<file path="config.mk">
export PLATFORM = asap7
export DESIGN_NAME = mdu_exeunit
export DESIGN_NICKNAME = d
export VERILOG_FILES = /design/src/rtl/mdu_exeunit.sv
export SDC_FILE = /design/constraint.sdc
export NUM_CORES = 1
export LEC_CHECK = 0
export BUFFER_PORTS_ARGS = -buffer_cell BUFx2_ASAP7_75t_R
export CORE_MARGIN = 0.5
export CORE_UTILIZATION = 63
export CORNER = BC
export DETAILED_ROUTE_END_ITERATION = 6
export PLACE_DENSITY = 0.84
export RECOVER_POWER = 50
export SLEW_MARGIN = 20
export SYNTH_ARGS = -nofsm -noshare
export SYNTH_HDL_FRONTEND = slang
export SYNTH_SLANG_ARGS = --single-unit
export TNS_END_PERCENT = 30
</file>
<file path="constraint.sdc">
# times in ps, capacitances in fF
create_clock -name clk -period 370 [get_ports clk]
set_input_delay 74 -clock clk [delete_from_list [all_inputs] [get_ports clk]]
set_output_delay 74 -clock clk [all_outputs]
set_load 2 [all_outputs]
</file>
<file path="src/rtl/mdu_exeunit.sv">
// mdu_exeunit: iterative RV32M multiply/divide unit with valid/ready handshake and flush
//   in_valid/in_ready/in_op/in_rs1/in_rs2/in_rd : operation request, accepted only in IDLE
//   out_valid/out_ready/out_result/out_rd       : result, held until accepted
//   flush aborts any operation; busy is high whenever the unit is not IDLE
module mdu_exeunit #(
    parameter int XLEN = 32,
    parameter int REGW = 5
) (
    input  logic            clk,
    input  logic            rst,
    input  logic            flush,
    input  logic            in_valid,
    output logic            in_ready,
    input  logic [2:0]      in_op,
    input  logic [XLEN-1:0] in_rs1,
    input  logic [XLEN-1:0] in_rs2,
    input  logic [REGW-1:0] in_rd,
    output logic            out_valid,
    input  logic            out_ready,
    output logic [XLEN-1:0] out_result,
    output logic [REGW-1:0] out_rd,
    output logic            busy
);
    localparam int CW = $clog2(XLEN) + 1;
    typedef enum logic [1:0] {S_IDLE, S_CALC, S_FIX, S_DONE} state_t;
    state_t          r_state;
    logic [2:0]      r_op;
    logic [REGW-1:0] r_rd;
    logic [XLEN-1:0] r_a, r_b, r_rem, r_result;
    logic [2*XLEN-1:0] r_acc;
    logic [CW-1:0]   r_cnt;
    logic            r_neg_res, r_neg_rem;
    logic            w_sa, w_sb, w_na, w_nb, w_div0, w_ovf, w_ge;
    logic [XLEN-1:0] w_ma, w_mb, w_spec, w_quo, w_rm, w_fix;
    logic [XLEN:0]   w_sum, w_shift, w_trial;
    logic [2*XLEN-1:0] w_prod;
    // rs1 is signed for MULH, MULHSU, DIV, REM; rs2 for MULH, DIV, REM
    assign w_sa   = (in_op == 3'd1) || (in_op == 3'd2) || (in_op[2] && !in_op[0]);
    assign w_sb   = (in_op == 3'd1) || (in_op[2] && !in_op[0]);
    assign w_na   = w_sa && in_rs1[XLEN-1];
    assign w_nb   = w_sb && in_rs2[XLEN-1];
    assign w_ma   = w_na ? -in_rs1 : in_rs1;
    assign w_mb   = w_nb ? -in_rs2 : in_rs2;
    assign w_div0 = in_op[2] && (in_rs2 == '0);
    assign w_ovf  = in_op[2] && !in_op[0] && (in_rs1 == {1'b1, {(XLEN-1){1'b0}}}) && (in_rs2 == '1);
    assign w_spec = w_div0 ? (in_op[1] ? in_rs1 : '1) : (in_op[1] ? '0 : in_rs1);
    // shift-add: acc holds {partial product, remaining multiplier bits}
    assign w_sum   = {1'b0, r_acc[2*XLEN-1:XLEN]} + (r_acc[0] ? {1'b0, r_a} : '0);
    // restoring divide: acc low half shifts dividend out and quotient bits in
    assign w_shift = {r_rem, r_acc[XLEN-1]};
    assign w_trial = w_shift - {1'b0, r_b};
    assign w_ge    = !w_trial[XLEN];
    assign w_prod  = r_neg_res ? -r_acc : r_acc;
    assign w_quo   = r_neg_res ? -r_acc[XLEN-1:0] : r_acc[XLEN-1:0];
    assign w_rm    = r_neg_rem ? -r_rem : r_rem;
    assign w_fix   = r_op[2] ? (r_op[1] ? w_rm : w_quo)
                             : ((r_op[1:0] == 2'd0) ? w_prod[XLEN-1:0] : w_prod[2*XLEN-1:XLEN]);
    always_ff @(posedge clk) begin
        if (rst) begin
            r_state   <= S_IDLE;
            r_op      <= '0;
            r_rd      <= '0;
            r_a       <= '0;
            r_b       <= '0;
            r_rem     <= '0;
            r_result  <= '0;
            r_acc     <= '0;
            r_cnt     <= '0;
            r_neg_res <= 1'b0;
            r_neg_rem <= 1'b0;
        end else if (flush) begin
            r_state <= S_IDLE;
        end else begin
            case (r_state)
                S_IDLE: if (in_valid) begin
                    r_op      <= in_op;
                    r_rd      <= in_rd;
                    r_a       <= w_ma;
                    r_b       <= w_mb;
                    r_acc     <= {{XLEN{1'b0}}, in_op[2] ? w_ma : w_mb};
                    r_rem     <= '0;
                    r_cnt     <= '0;
                    r_neg_res <= w_na ^ w_nb;
                    r_neg_rem <= w_na;
                    if (w_div0 || w_ovf) r_result <= w_spec;
                    r_state   <= (w_div0 || w_ovf) ? S_DONE : S_CALC;
                end
                S_CALC: begin
                    r_acc <= r_op[2] ? {r_acc[2*XLEN-1:XLEN], r_acc[XLEN-2:0], w_ge}
                                     : {w_sum, r_acc[XLEN-1:1]};
                    if (r_op[2]) r_rem <= w_ge ? w_trial[XLEN-1:0] : w_shift[XLEN-1:0];
                    r_cnt <= r_cnt + 1'b1;
                    if (r_cnt == CW'(XLEN - 1)) r_state <= S_FIX;
                end
                S_FIX: begin
                    r_result <= w_fix;
                    r_state  <= S_DONE;
                end
                default: if (out_ready) r_state <= S_IDLE;
            endcase
        end
    end
    assign in_ready   = (r_state == S_IDLE);
    assign out_valid  = (r_state == S_DONE);
    assign busy       = (r_state != S_IDLE);
    assign out_result = r_result;
    assign out_rd     = r_rd;
endmodule

</file>
==> results of run 1 <==
registers in the layout, summed over array words and instances (netlist names), 2 cells and up:
signal,flops
r_state,2
r_acc,64
out_result,32
r_op,3
out_rd,5
r_cnt,6
r_a,32
r_rem,32
r_b,32
cell families (layout without fill, tap and decap cells):
group / Yosys count / after routing / synth area share
adder cells (fa/ha/maj): 73 / 73 / 0.0328
flip-flops: 210 / 210 / 0.208
AND/OR/NAND/NOR: 777 / 777 / 0.241
XOR/XNOR: 271 / 271 / 0.148
AO/OA/AOI/OAI: 728 / 728 / 0.292
buffers and inverters: 391 / 430 / 0.0792
cell usage in the layout, fill, tap and decap left out, types with 4 or more instances in the layout:
| master | count |
|---|---|
| BUFx3 | 88 |
| AOI211x1 | 20 |
| OAI21x1 | 45 |
| OA211x2 | 132 |
| AND4x1 | 49 |
| OA31x2 | 12 |
| AND5x1 | 25 |
| BUFx2 | 126 |
| XNOR2x2 | 225 |
| XOR2x2 | 43 |
| OR2x2 | 61 |
| AO32x1 | 79 |
| AOI221x1 | 5 |
| OR5x1 | 8 |
| OA21x2 | 80 |
| INVx1 | 185 |
| NAND2x1 | 111 |
| AOI21x1 | 24 |
| OR4x1 | 24 |
| OR3x1 | 112 |
| MAJx2 | 72 |
| NAND3x1 | 4 |
| AO22x1 | 6 |
| AOI22x1 | 5 |
| AO21x1 | 181 |
| AND2x2 | 189 |
| OA22x2 | 7 |
| DFFHQNx1 | 208 |
| BUFx6f | 11 |
| AND3x1 | 98 |
| OAI22x1 | 90 |
| AO221x1 | 35 |
| BUFx16f | 10 |
| NOR2x1 | 90 |
routing by layer:
layer	track usage	vias to the layer above	wire length, um
M6	0	4	5
M3	0.372	2568	3890
M2	0.430	13300	2510
M7	0.00121	-	7
M4	0.0686	210	1520
M1	-	8811	-
M5	0.0290	10	198
cell type report:
type | instances | area (um^2) | share of cell area
flip-flops and latches | 210 | 61.3 | 0.200
inverters | 186 | 8.15 | 0.0266
clock buffers | 18 | 4.23 | 0.0138
repair buffers | 223 | 18.3 | 0.0598
multi-input cells | 1849 | 210 | 0.685
clock inverters | 3 | 0.219 | 0.000713
well taps | 158 | 4.61 | 0.0150
power by group:
| group | switching [mW] | internal (mW) |
|---|---|---|
| clock network | 0.326 | 0.314 |
| logic | 0.420 | 0.412 |
| registers | 0.0483 | 0.904 |
critical path, cell delays in order (launching register included):
cell	delay, ps
DFFHQNx1	54
AND5x2	42
AND4x1	41
AND4x2	42
AND3x1	27
NOR3x1	14
OR3x1	23
OA211x2	26
OR3x1	26
OA211x2	29
AOI211x1	11
worst paths after layout:
| path | end | slack (ps) | cells after the start |
|---|---|---|---|
| worst max-delay path | out_result[16] | 17 | 10 |
| worst min-delay path | out_rd[2] | 23 | 2 |
| worst max register to register | out_result[16] | 17 | 10 |
| worst min register to register | out_result[1] | 41 | 1 |
==> metrics.md, run 1 <==
| Metric | Value |
|---|---|
| Yosys warnings | `1` |
| Worst Path Max Fanout | `8` |
| Initial Util | `0.641` |
| Post-DP HPWL | `6380 um` |
| Share of cells above drive strength 1 | `0.434` |
| Post-CTS Setup Bufs | `0` |
| I/O Buffers | `between 100 and 150` |
| Post-synth top cells | `XNOR2x2, DFFHQNx1, BUFx2, AND2x2, INVx1` |
| Pin count of the biggest net entering global routing | `62` |
| CTS tree | `done` |
| Synthesized flop and latch total | `210` |
| LEAKAGE | `approximately 220 nW` |
| Core ar. | `460 um^2` |
| Pre-CTS setup slack | `4.33 ps` |
| Mapped Cells | `2450` |
| Post-Layout Inst Area | `307 um^2` |
| Max Slew Vio Count | `0` |
| HP Class | `primary input to flop` |
| Cell taking the most area after synthesis | `DFFHQNx1` |
| Grt total ovfl | `0` |
| Data arrival time of the critical path | `403 ps` |
| Hold_ws | `23.4 ps` |
| Ant diodes | `0` |
| Fmax | `about 2800 MHz` |
| Hold wc startpoint | `in_rd[2]` |
| Worst Setup End Kind | `flop` |
| PwrDens | `7900 nW/um^2` |
| Final setup TNS | `0 ps` |
| Fraction of registers with async set/reset | `0` |
| Sequential share of the synthesized area | `0.208` |
| 1st-iter DRT viols | `767` |
| Post-route DRC | `0` |
| Total power | `~2.4 mW` |
| Post-CTS sizing | `0` |
| H-tree Lvls | `1` |
| Final ANT Viol Nets | `0` |
| Final period utilization | `0.953` |
| Placed cells | `2626` |
| Worst setup path startpoint | `r_acc[3]` |
| Die W | `22.6 um` |
| WL/cell | `3.07 um` |
| Filler cell count | `roughly 2.4k` |
| Synth cell types | `46` |
| Skew-Pair Late Insertion Delay | `65 ps` |
| Clock slew seen by the registers of the worst setup and hold paths | `16 ps` |
| Cts bufs inserted | `13` |
| Vias | `24.9k` |
| Crit path launch type | `flop` |
| Area delta synth->final | `4.15%` |
| Syn Nets | `2528` |
| Fin util | `0.668` |
| Gpl congestion | `approximately 0.66` |
| Final WL | `8130 um` |
| Top cells by area, synth | `DFFHQNx1, XNOR2x2, AND2x2, AO21x1, OA211x2` |
| Clock Tree Buf Depth | `3` |
| First-pass GRT wire length | `11900 um` |
| Detailed-route vias per instance | `approximately 9.4` |
| RSZ-0062 raised after global routing | `no` |
| Site Rows | `79` |
| # IOs | `117` |
| # clock sinks | `210` |
| Worst slew pin tran | `172 ps` |
| Worst Path Required | `between 400 and 500 ps` |
| Syn avg cell area | `0.120 um^2` |
| Hold Buf Count CTS | `0` |
| Root buf cell | `BUFx8` |
| Top_reg_cell synth | `DFFHQNx1` |
| Final worst setup slack | `17.3 ps` |
| Final net count | `2561` |
| Setup-failing EPs final | `0` |
| Final min period | `353 ps` |
| Pre-antenna DRT Iters | `5` |
| Non-Filler Instances | `2647` |
| Cell Area, Synth | `~290 um^2` |
| Maximum VDD drop | `0.00614 V` |
| Status | `finished, final reports clean` |
| Clock Skew | `7.06 ps` |
| Vias in the first global route | `21.1k` |
| Max-slew headroom | `0.461` |
| Die height | `around 23 um` |
| Max-cap viol count | `0` |
| Number of hold violations in the final report | `0` |
| Reg2reg start | `r_acc[3]` |
| Die area | `512 um^2` |
| Area share of the largest cell type after synthesis | `0.208` |
| Cell with the most instances after synthesis | `XNOR2x2` |
| GRT Total Usage | `0.185` |
| Placed Area | `303 um^2` |
| Crit path kind | `flop to flop` |
Power figures use the tool's default switching activity.
==> inputs of run 2 (changes only) <==
--- a/config.mk
+++ b/config.mk
@@ -5,12 +5,13 @@
 export SDC_FILE = /design/constraint.sdc
 export NUM_CORES = 1
 export LEC_CHECK = 0
+export ABC_CLOCK_PERIOD_IN_PS = 450
 export BUFFER_PORTS_ARGS = -buffer_cell BUFx2_ASAP7_75t_R
 export CORE_MARGIN = 0.5
-export CORE_UTILIZATION = 63
+export CORE_UTILIZATION = 66
 export CORNER = BC
 export DETAILED_ROUTE_END_ITERATION = 6
-export PLACE_DENSITY = 0.84
+export PLACE_DENSITY = 0.87
 export RECOVER_POWER = 50
 export SLEW_MARGIN = 20
 export SYNTH_ARGS = -nofsm -noshare
==> constraint.sdc (replaced) <==
# times in ps, capacitances in fF
create_clock -name clk -period 450 [get_ports clk]
set_input_delay 90 -clock clk [delete_from_list [all_inputs] [get_ports clk]]
set_output_delay 90 -clock clk [all_outputs]
set_load 2 [all_outputs]
==> run 2 against run 1 <==
  * Via count fell by 1.7%
  * Critical path type unchanged
  * Worst setup slack improved by 50 ps
  * Clock power rose by 0.9%
  * Combinational power fell by 23%
  * Highest routed layer is now M6
  * Sequential power fell by 15%
  * Cell count fell by 1.9%
==> metrics.md, run 2 (synthesis gave the netlist of run 1 again) <==
| Metric | Value |
|---|---|
| Status | `finished, final reports clean` |
| HP Class | `primary input to flop` |
| Worst Setup End Kind | `flop` |
| Core ar. | `about 440 um^2` |
| Clock Skew | `5.62 ps` |
| Ant diodes | `0` |
| M2 wire length | `around 2300 um` |
| Post-CTS Setup Bufs | `0` |
| Site Rows | `78` |
| Detail Route M3 WL | `about 3800 um` |
| Final ANT Viol Nets | `0` |
| Die area | `490 um^2` |
| Clock slew seen by the registers of the worst setup and hold paths | `15 ps` |
| Clock Tree Buf Depth | `3` |
| Max FFs per register | `64` |
| Post-Layout Inst Area | `between 300 and 400 um^2` |
| Worst slew pin tran | `207 ps` |
| Pre-CTS setup slack | `22.5 ps` |
| Post-CTS sizing | `0` |
| Fmax | `2610 MHz` |
| Post-route DRC | `0` |
| WL M4 | `1550 um` |
| Placed Area | `296 um^2` |
| Max-cap viol count | `0` |
| CTS tree | `done` |
| First-pass GRT wire length | `11700 um` |
| Worst Path Required | `521 ps` |
| I/O Buffers | `116` |
| Root buf cell | `BUFx4` |
| Crit path kind | `flop to flop` |
| H-tree Lvls | `1` |
| Pre-antenna DRT Iters | `6` |
| Max-slew headroom | `0.354` |
| 1st-iter DRT viols | `689` |
| Final worst setup slack | `between 60 and 70 ps` |
| Gpl congestion | `0.655` |
| Number of hold violations in the final report | `0` |
| # clock sinks | `210` |
| Final WL | `7950 um` |
| PwrDens | `approximately 7000 nW/um^2` |
| Fin util | `0.682` |
| Final period utilization | `0.851` |
| Hold Buf Count CTS | `0` |
| Most flop-heavy register | `r_acc` |
| Most frequent cells in the layout | `XNOR2x2, DFFHQNx1, AND2x2` |
| LEAKAGE | `216 nW` |
| Hold_ws | `29.3 ps` |
| WL/cell | `3.06 um` |
| Grt total ovfl | `0` |
| Pin count of the biggest net entering global routing | `64` |
| # IOs | `117` |
| Setup-failing EPs final | `0` |
| Worst Path Max Fanout | `17` |
| Crit path launch type | `flop` |
| Placed cells | `2552` |
| Maximum VDD drop | `~0.0038 V` |
| Vias | `24.4k` |
| GRT Total Usage | `0.191` |
| Total power | `2.09 mW` |
| Final min period | `383 ps` |
| RSZ-0062 raised after global routing | `no` |
| Die W | `22.1 um` |
| Final setup TNS | `0 ps` |
| Die height | `22.1 um` |
| Non-Filler Instances | `2597` |
| Skew-Pair Late Insertion Delay | `77 ps` |
| Post-DP HPWL | `6120 um` |
| Final net count | `roughly 2.5k` |
| Cts bufs inserted | `27` |
| Most common cell after layout, fill and taps aside | `XNOR2x2` |
| Vias in the first global route | `approximately 21k` |
| Initial Util | `0.664` |
| Data arrival time of the critical path | `454 ps` |
| Area delta synth->final | `2.61%` |
| Max Slew Vio Count | `0` |
| Share of cells above drive strength 1 | `0.423` |
| Detailed-route vias per instance | `9.41` |
==> run 2: cell types whose count changed in the layout (fill, tap and decap cells not counted) <==
cell	change
BUFx12	+2
BUFx3	-62
OR3x2	+1
BUFx6f	-9
BUFx2	+6
OR3x1	-1
BUFx16f	-10
BUFx8	+21
BUFx4	+3
BUFx24	+1
INVx3	-3
BUFx4f	+3
==> run 2: path summary, 6_finish.rpt <==
path | startpoint | to | slack [ps] | cells past startpoint
max | r_acc[31] | r_rem[26] | 67 | 12
min reg2reg | out_result[6] | out_result[6] | 41 | 1
max reg2reg | r_acc[31] | r_rem[26] | 67 | 12
min | in_rd[2] | out_rd[2] | 29 | 2
==> run 2: worst max-delay path, stage by stage, from the launching register on <==
cell	delay (ps)
DFFHQNx1	60
AND2x2	22
FAx1	17
INVx1	14
MAJx2	20
AO211x2	24
AO211x2	27
AOI211x1	29
OR2x2	33
AO221x1	33
AND2x2	38
AO221x1	28
OA211x2	25
==> run 2: cell type report <==
class                           instances  area, um^2
Timing Repair Buffer                  151        11.5
Clock buffer                           45        6.77
Multi-Input combinational cell       1849         210
Fill cell                            2176         141
Inverter                              186        8.15
Sequential cell                       210        61.3
Tap cell                              156        4.55
==> run 2: routing by layer <==
metal,share of wire,global-route usage,vias up
M1,-,-,8705
M3,0.48,0.389,2505
M4,0.20,0.0839,237
M7,0,0,-
M6,0.00025,0,0
M5,0.030,0.0352,4
M2,0.29,0.422,13000
==> run 2: power breakdown <==
part	switching, mW	total (mW)	internal, mW
registers	0.0592	0.805	0.745
logic	0.319	0.638	0.319
clock network	0.272	0.645	0.374
total	0.650	2.09	1.44
==> inputs of run 3 (changes only) <==
--- a/config.mk
+++ b/config.mk
@@ -5,13 +5,14 @@
 export SDC_FILE = /design/constraint.sdc
 export NUM_CORES = 1
 export LEC_CHECK = 0
-export ABC_CLOCK_PERIOD_IN_PS = 450
+export ABC_CLOCK_PERIOD_IN_PS = 375
 export BUFFER_PORTS_ARGS = -buffer_cell BUFx2_ASAP7_75t_R
+export CAP_MARGIN = 20
 export CORE_MARGIN = 0.5
-export CORE_UTILIZATION = 66
+export CORE_UTILIZATION = 63
 export CORNER = BC
 export DETAILED_ROUTE_END_ITERATION = 6
-export PLACE_DENSITY = 0.87
+export PLACE_DENSITY = 0.84
 export RECOVER_POWER = 50
 export SLEW_MARGIN = 20
 export SYNTH_ARGS = -nofsm -noshare
==> constraint.sdc (replaced) <==
# times in ps, capacitances in fF
create_clock -name clk -period 375 [get_ports clk]
set_input_delay 75 -clock clk [delete_from_list [all_inputs] [get_ports clk]]
set_output_delay 75 -clock clk [all_outputs]
set_load 2 [all_outputs]
==> run 3 against run 2 <==
  * Global-route usage down 0.35 points
  * Sequential share of layout area down 0.34 points
  * Worst setup slack worse by 57 ps
  * Sequential power up 17%
==> metrics.md, run 3 (synthesis gave the netlist of run 1 again) <==
| Metric | Value |
|---|---|
| Hold Buf Count CTS | `0` |
| Status | `finished, final reports clean` |
| Final WL | `8220 um` |
| Final ANT Viol Nets | `0` |
| Share of cells above drive strength 1 | `0.432` |
| Reg2reg end | `r_acc[61]` |
| Clock slew seen by the registers of the worst setup and hold paths | `roughly 17 ps` |
| Clk pwr share | `0.313` |
| Post-CTS Setup Bufs | `0` |
| Worst Path Required | `430 ps` |
| Worst Path Max Fanout | `40` |
| Root buf cell | `BUFx8` |
| # clock sinks | `210` |
| Max Slew Vio Count | `0` |
| Post-DP HPWL | `6390 um` |
| Setup-failing EPs final | `0` |
| Final net count | `2552` |
| Placed cells | `2616` |
| R2R cell count | `12` |
| Pre-antenna DRT Iters | `5` |
| RSZ-0062 raised after global routing | `no` |
| Worst slew pin tran | `187 ps` |
| Sequential Power Share | `0.368` |
| Die area | `512 um^2` |
| 1st-iter DRT viols | `roughly 800` |
| Worst Setup End Kind | `flop` |
| HP Class | `primary input to flop` |
| Switching Share | `0.313` |
| Gpl congestion | `around 0.66` |
| Cts bufs inserted | `14` |
| I/O Buffers | `116` |
| H-tree Lvls | `1` |
| Grt total ovfl | `0` |
| Combinational fraction of design power | `0.320` |
| CTS tree | `done` |
| WL/cell | `3.12 um` |
| R2R setup slack | `around 9.8 ps` |
| Vias in the first global route | `21.4k` |
| Maximum VDD drop | `around 0.0062 V` |
| Crit path kind | `flop to flop` |
| Crit path launch type | `flop` |
| Hold Crit Depth | `2` |
| Site Rows | `just under 80` |
| Max-slew headroom | `0.414` |
| Int Pwr | `1.76 mW` |
| First-pass GRT wire length | `12100 um` |
| Clock Tree Buf Depth | `3` |
| Final setup TNS | `0 ps` |
| Final period utilization | `0.974` |
| Reg2reg start | `r_acc[0]` |
| Max-cap viol count | `0` |
| Area delta synth->final | `4.36%` |
| Post-route DRC | `0` |
| Max FFs per register | `64` |
| Sw power | `800 uW` |
| Detailed-route vias per instance | `9.41` |
| LEAKAGE | `approximately 220 nW` |
| Skew-Pair Late Insertion Delay | `between 60 and 70 ps` |
| Hold wc startpoint | `in_rd[2]` |
| Fmax | `2740 MHz` |
| Post-CTS sizing | `0` |
| # IOs | `117` |
| Vias | `24.8k` |
| Ant diodes | `0` |
| Initial Util | `0.641` |
| Final min period | `365 ps` |
| Most flop-heavy register | `r_acc` |
| Data arrival time of the critical path | `roughly 420 ps` |
| Most common cell after layout, fill and taps aside | `XNOR2x2` |
| Core ar. | `roughly 460 um^2` |
| PwrDens | `8320 nW/um^2` |
| Most frequent cells in the layout | `XNOR2x2, DFFHQNx1, AND2x2` |
| Number of hold violations in the final report | `0` |
| Hold endpoint | `out_rd[2]` |
| Non-Filler Instances | `around 2.6k` |
| Pin count of the biggest net entering global routing | `62` |
| GRT Total Usage | `0.187` |
| Clock Skew | `7.05 ps` |
| Die W | `22.6 um` |
| Die height | `22.6 um` |
[run 3: cell count changes in the layout (fill, tap and decap cells not counted), sizes merged]
cell / before / now
BUF: 196 / 236
INV: 186 / 187
[run 3: power by group through the flow]
stage          registers (mW)  logic (mW)  clock network (mW)
2_1_floorplan           0.950       0.680                   0
3_3_place_gp            0.967       0.792                   0
3_5_place_dp            0.968       0.801                   0
4_1_cts                 0.942       0.802               0.794
5_1_grt                 0.942       0.834               0.818
6_report                0.941       0.818               0.800
[run 3: how the worst max path moves through the flow]
stage	startpoint	endpoint	slack (ps)	cells past startpoint
4_1_cts	r_b[0]	r_rem[22]	23	14
5_1_grt	r_b[0]	r_acc[0]	12	15
2_1_floorplan	in_rs1[1]	r_acc[26]	20	10
6_report	r_acc[0]	r_acc[61]	10	12
3_5_place_dp	in_rs1[1]	out_result[29]	3	11
3_3_place_gp	in_rs1[1]	r_acc[26]	6	11
[run 3: critical path, cell delays in order, from the launching register on]
cell and delay (ps):
DFFHQNx2 47, BUFx6f 21, BUFx3 49, NOR2x1 17
XNOR2x2 30, AND2x2 19, AO21x1 19, AO21x1 15
AO21x1 20, OR3x1 22, AO21x1 17, OAI21x1 7
OA31x2 21
[run 3: layer usage]
metal | GRT usage | wire length [um] | part of all wire
M2 | 0.431 | 2520 | 0.31
M3 | 0.375 | 3910 | 0.48
M4 | 0.0685 | 1490 | 0.18
M5 | 0.0380 | 278 | 0.034
M6 | 0 | 12 | 0.0015
M7 | 0 | 6 | 0.00073
[run 3: final cells by class]
type,count,area (um^2)
clock buffer,23,6.18
clock inverter,1,0.117
fill,2316,152
sequential,210,61.3
multi-input combinational,1849,210
inverter,186,8.15
timing repair buffer,213,17.1
tap,158,4.61
[run 3: through the flow]
step / power (mW) / cell area, um^2 / hold WS [ps] / utilization / worst slack (ps)
finish: 2.56 / 308 / 24.2 / 0.669 / 9.84
global route: 2.59 / 308 / 20.8 / 0.669 / 11.6
CTS: 2.54 / 308 / 22.1 / 0.669 / 23.4
detailed placement: 1.77 / 301 / 40.9 / 0.656 / 2.99
global placement: 1.76 / 301 / 40.4 / 0.656 / 5.66
floorplan: 1.63 / 295 / 38.0 / - / 20.2
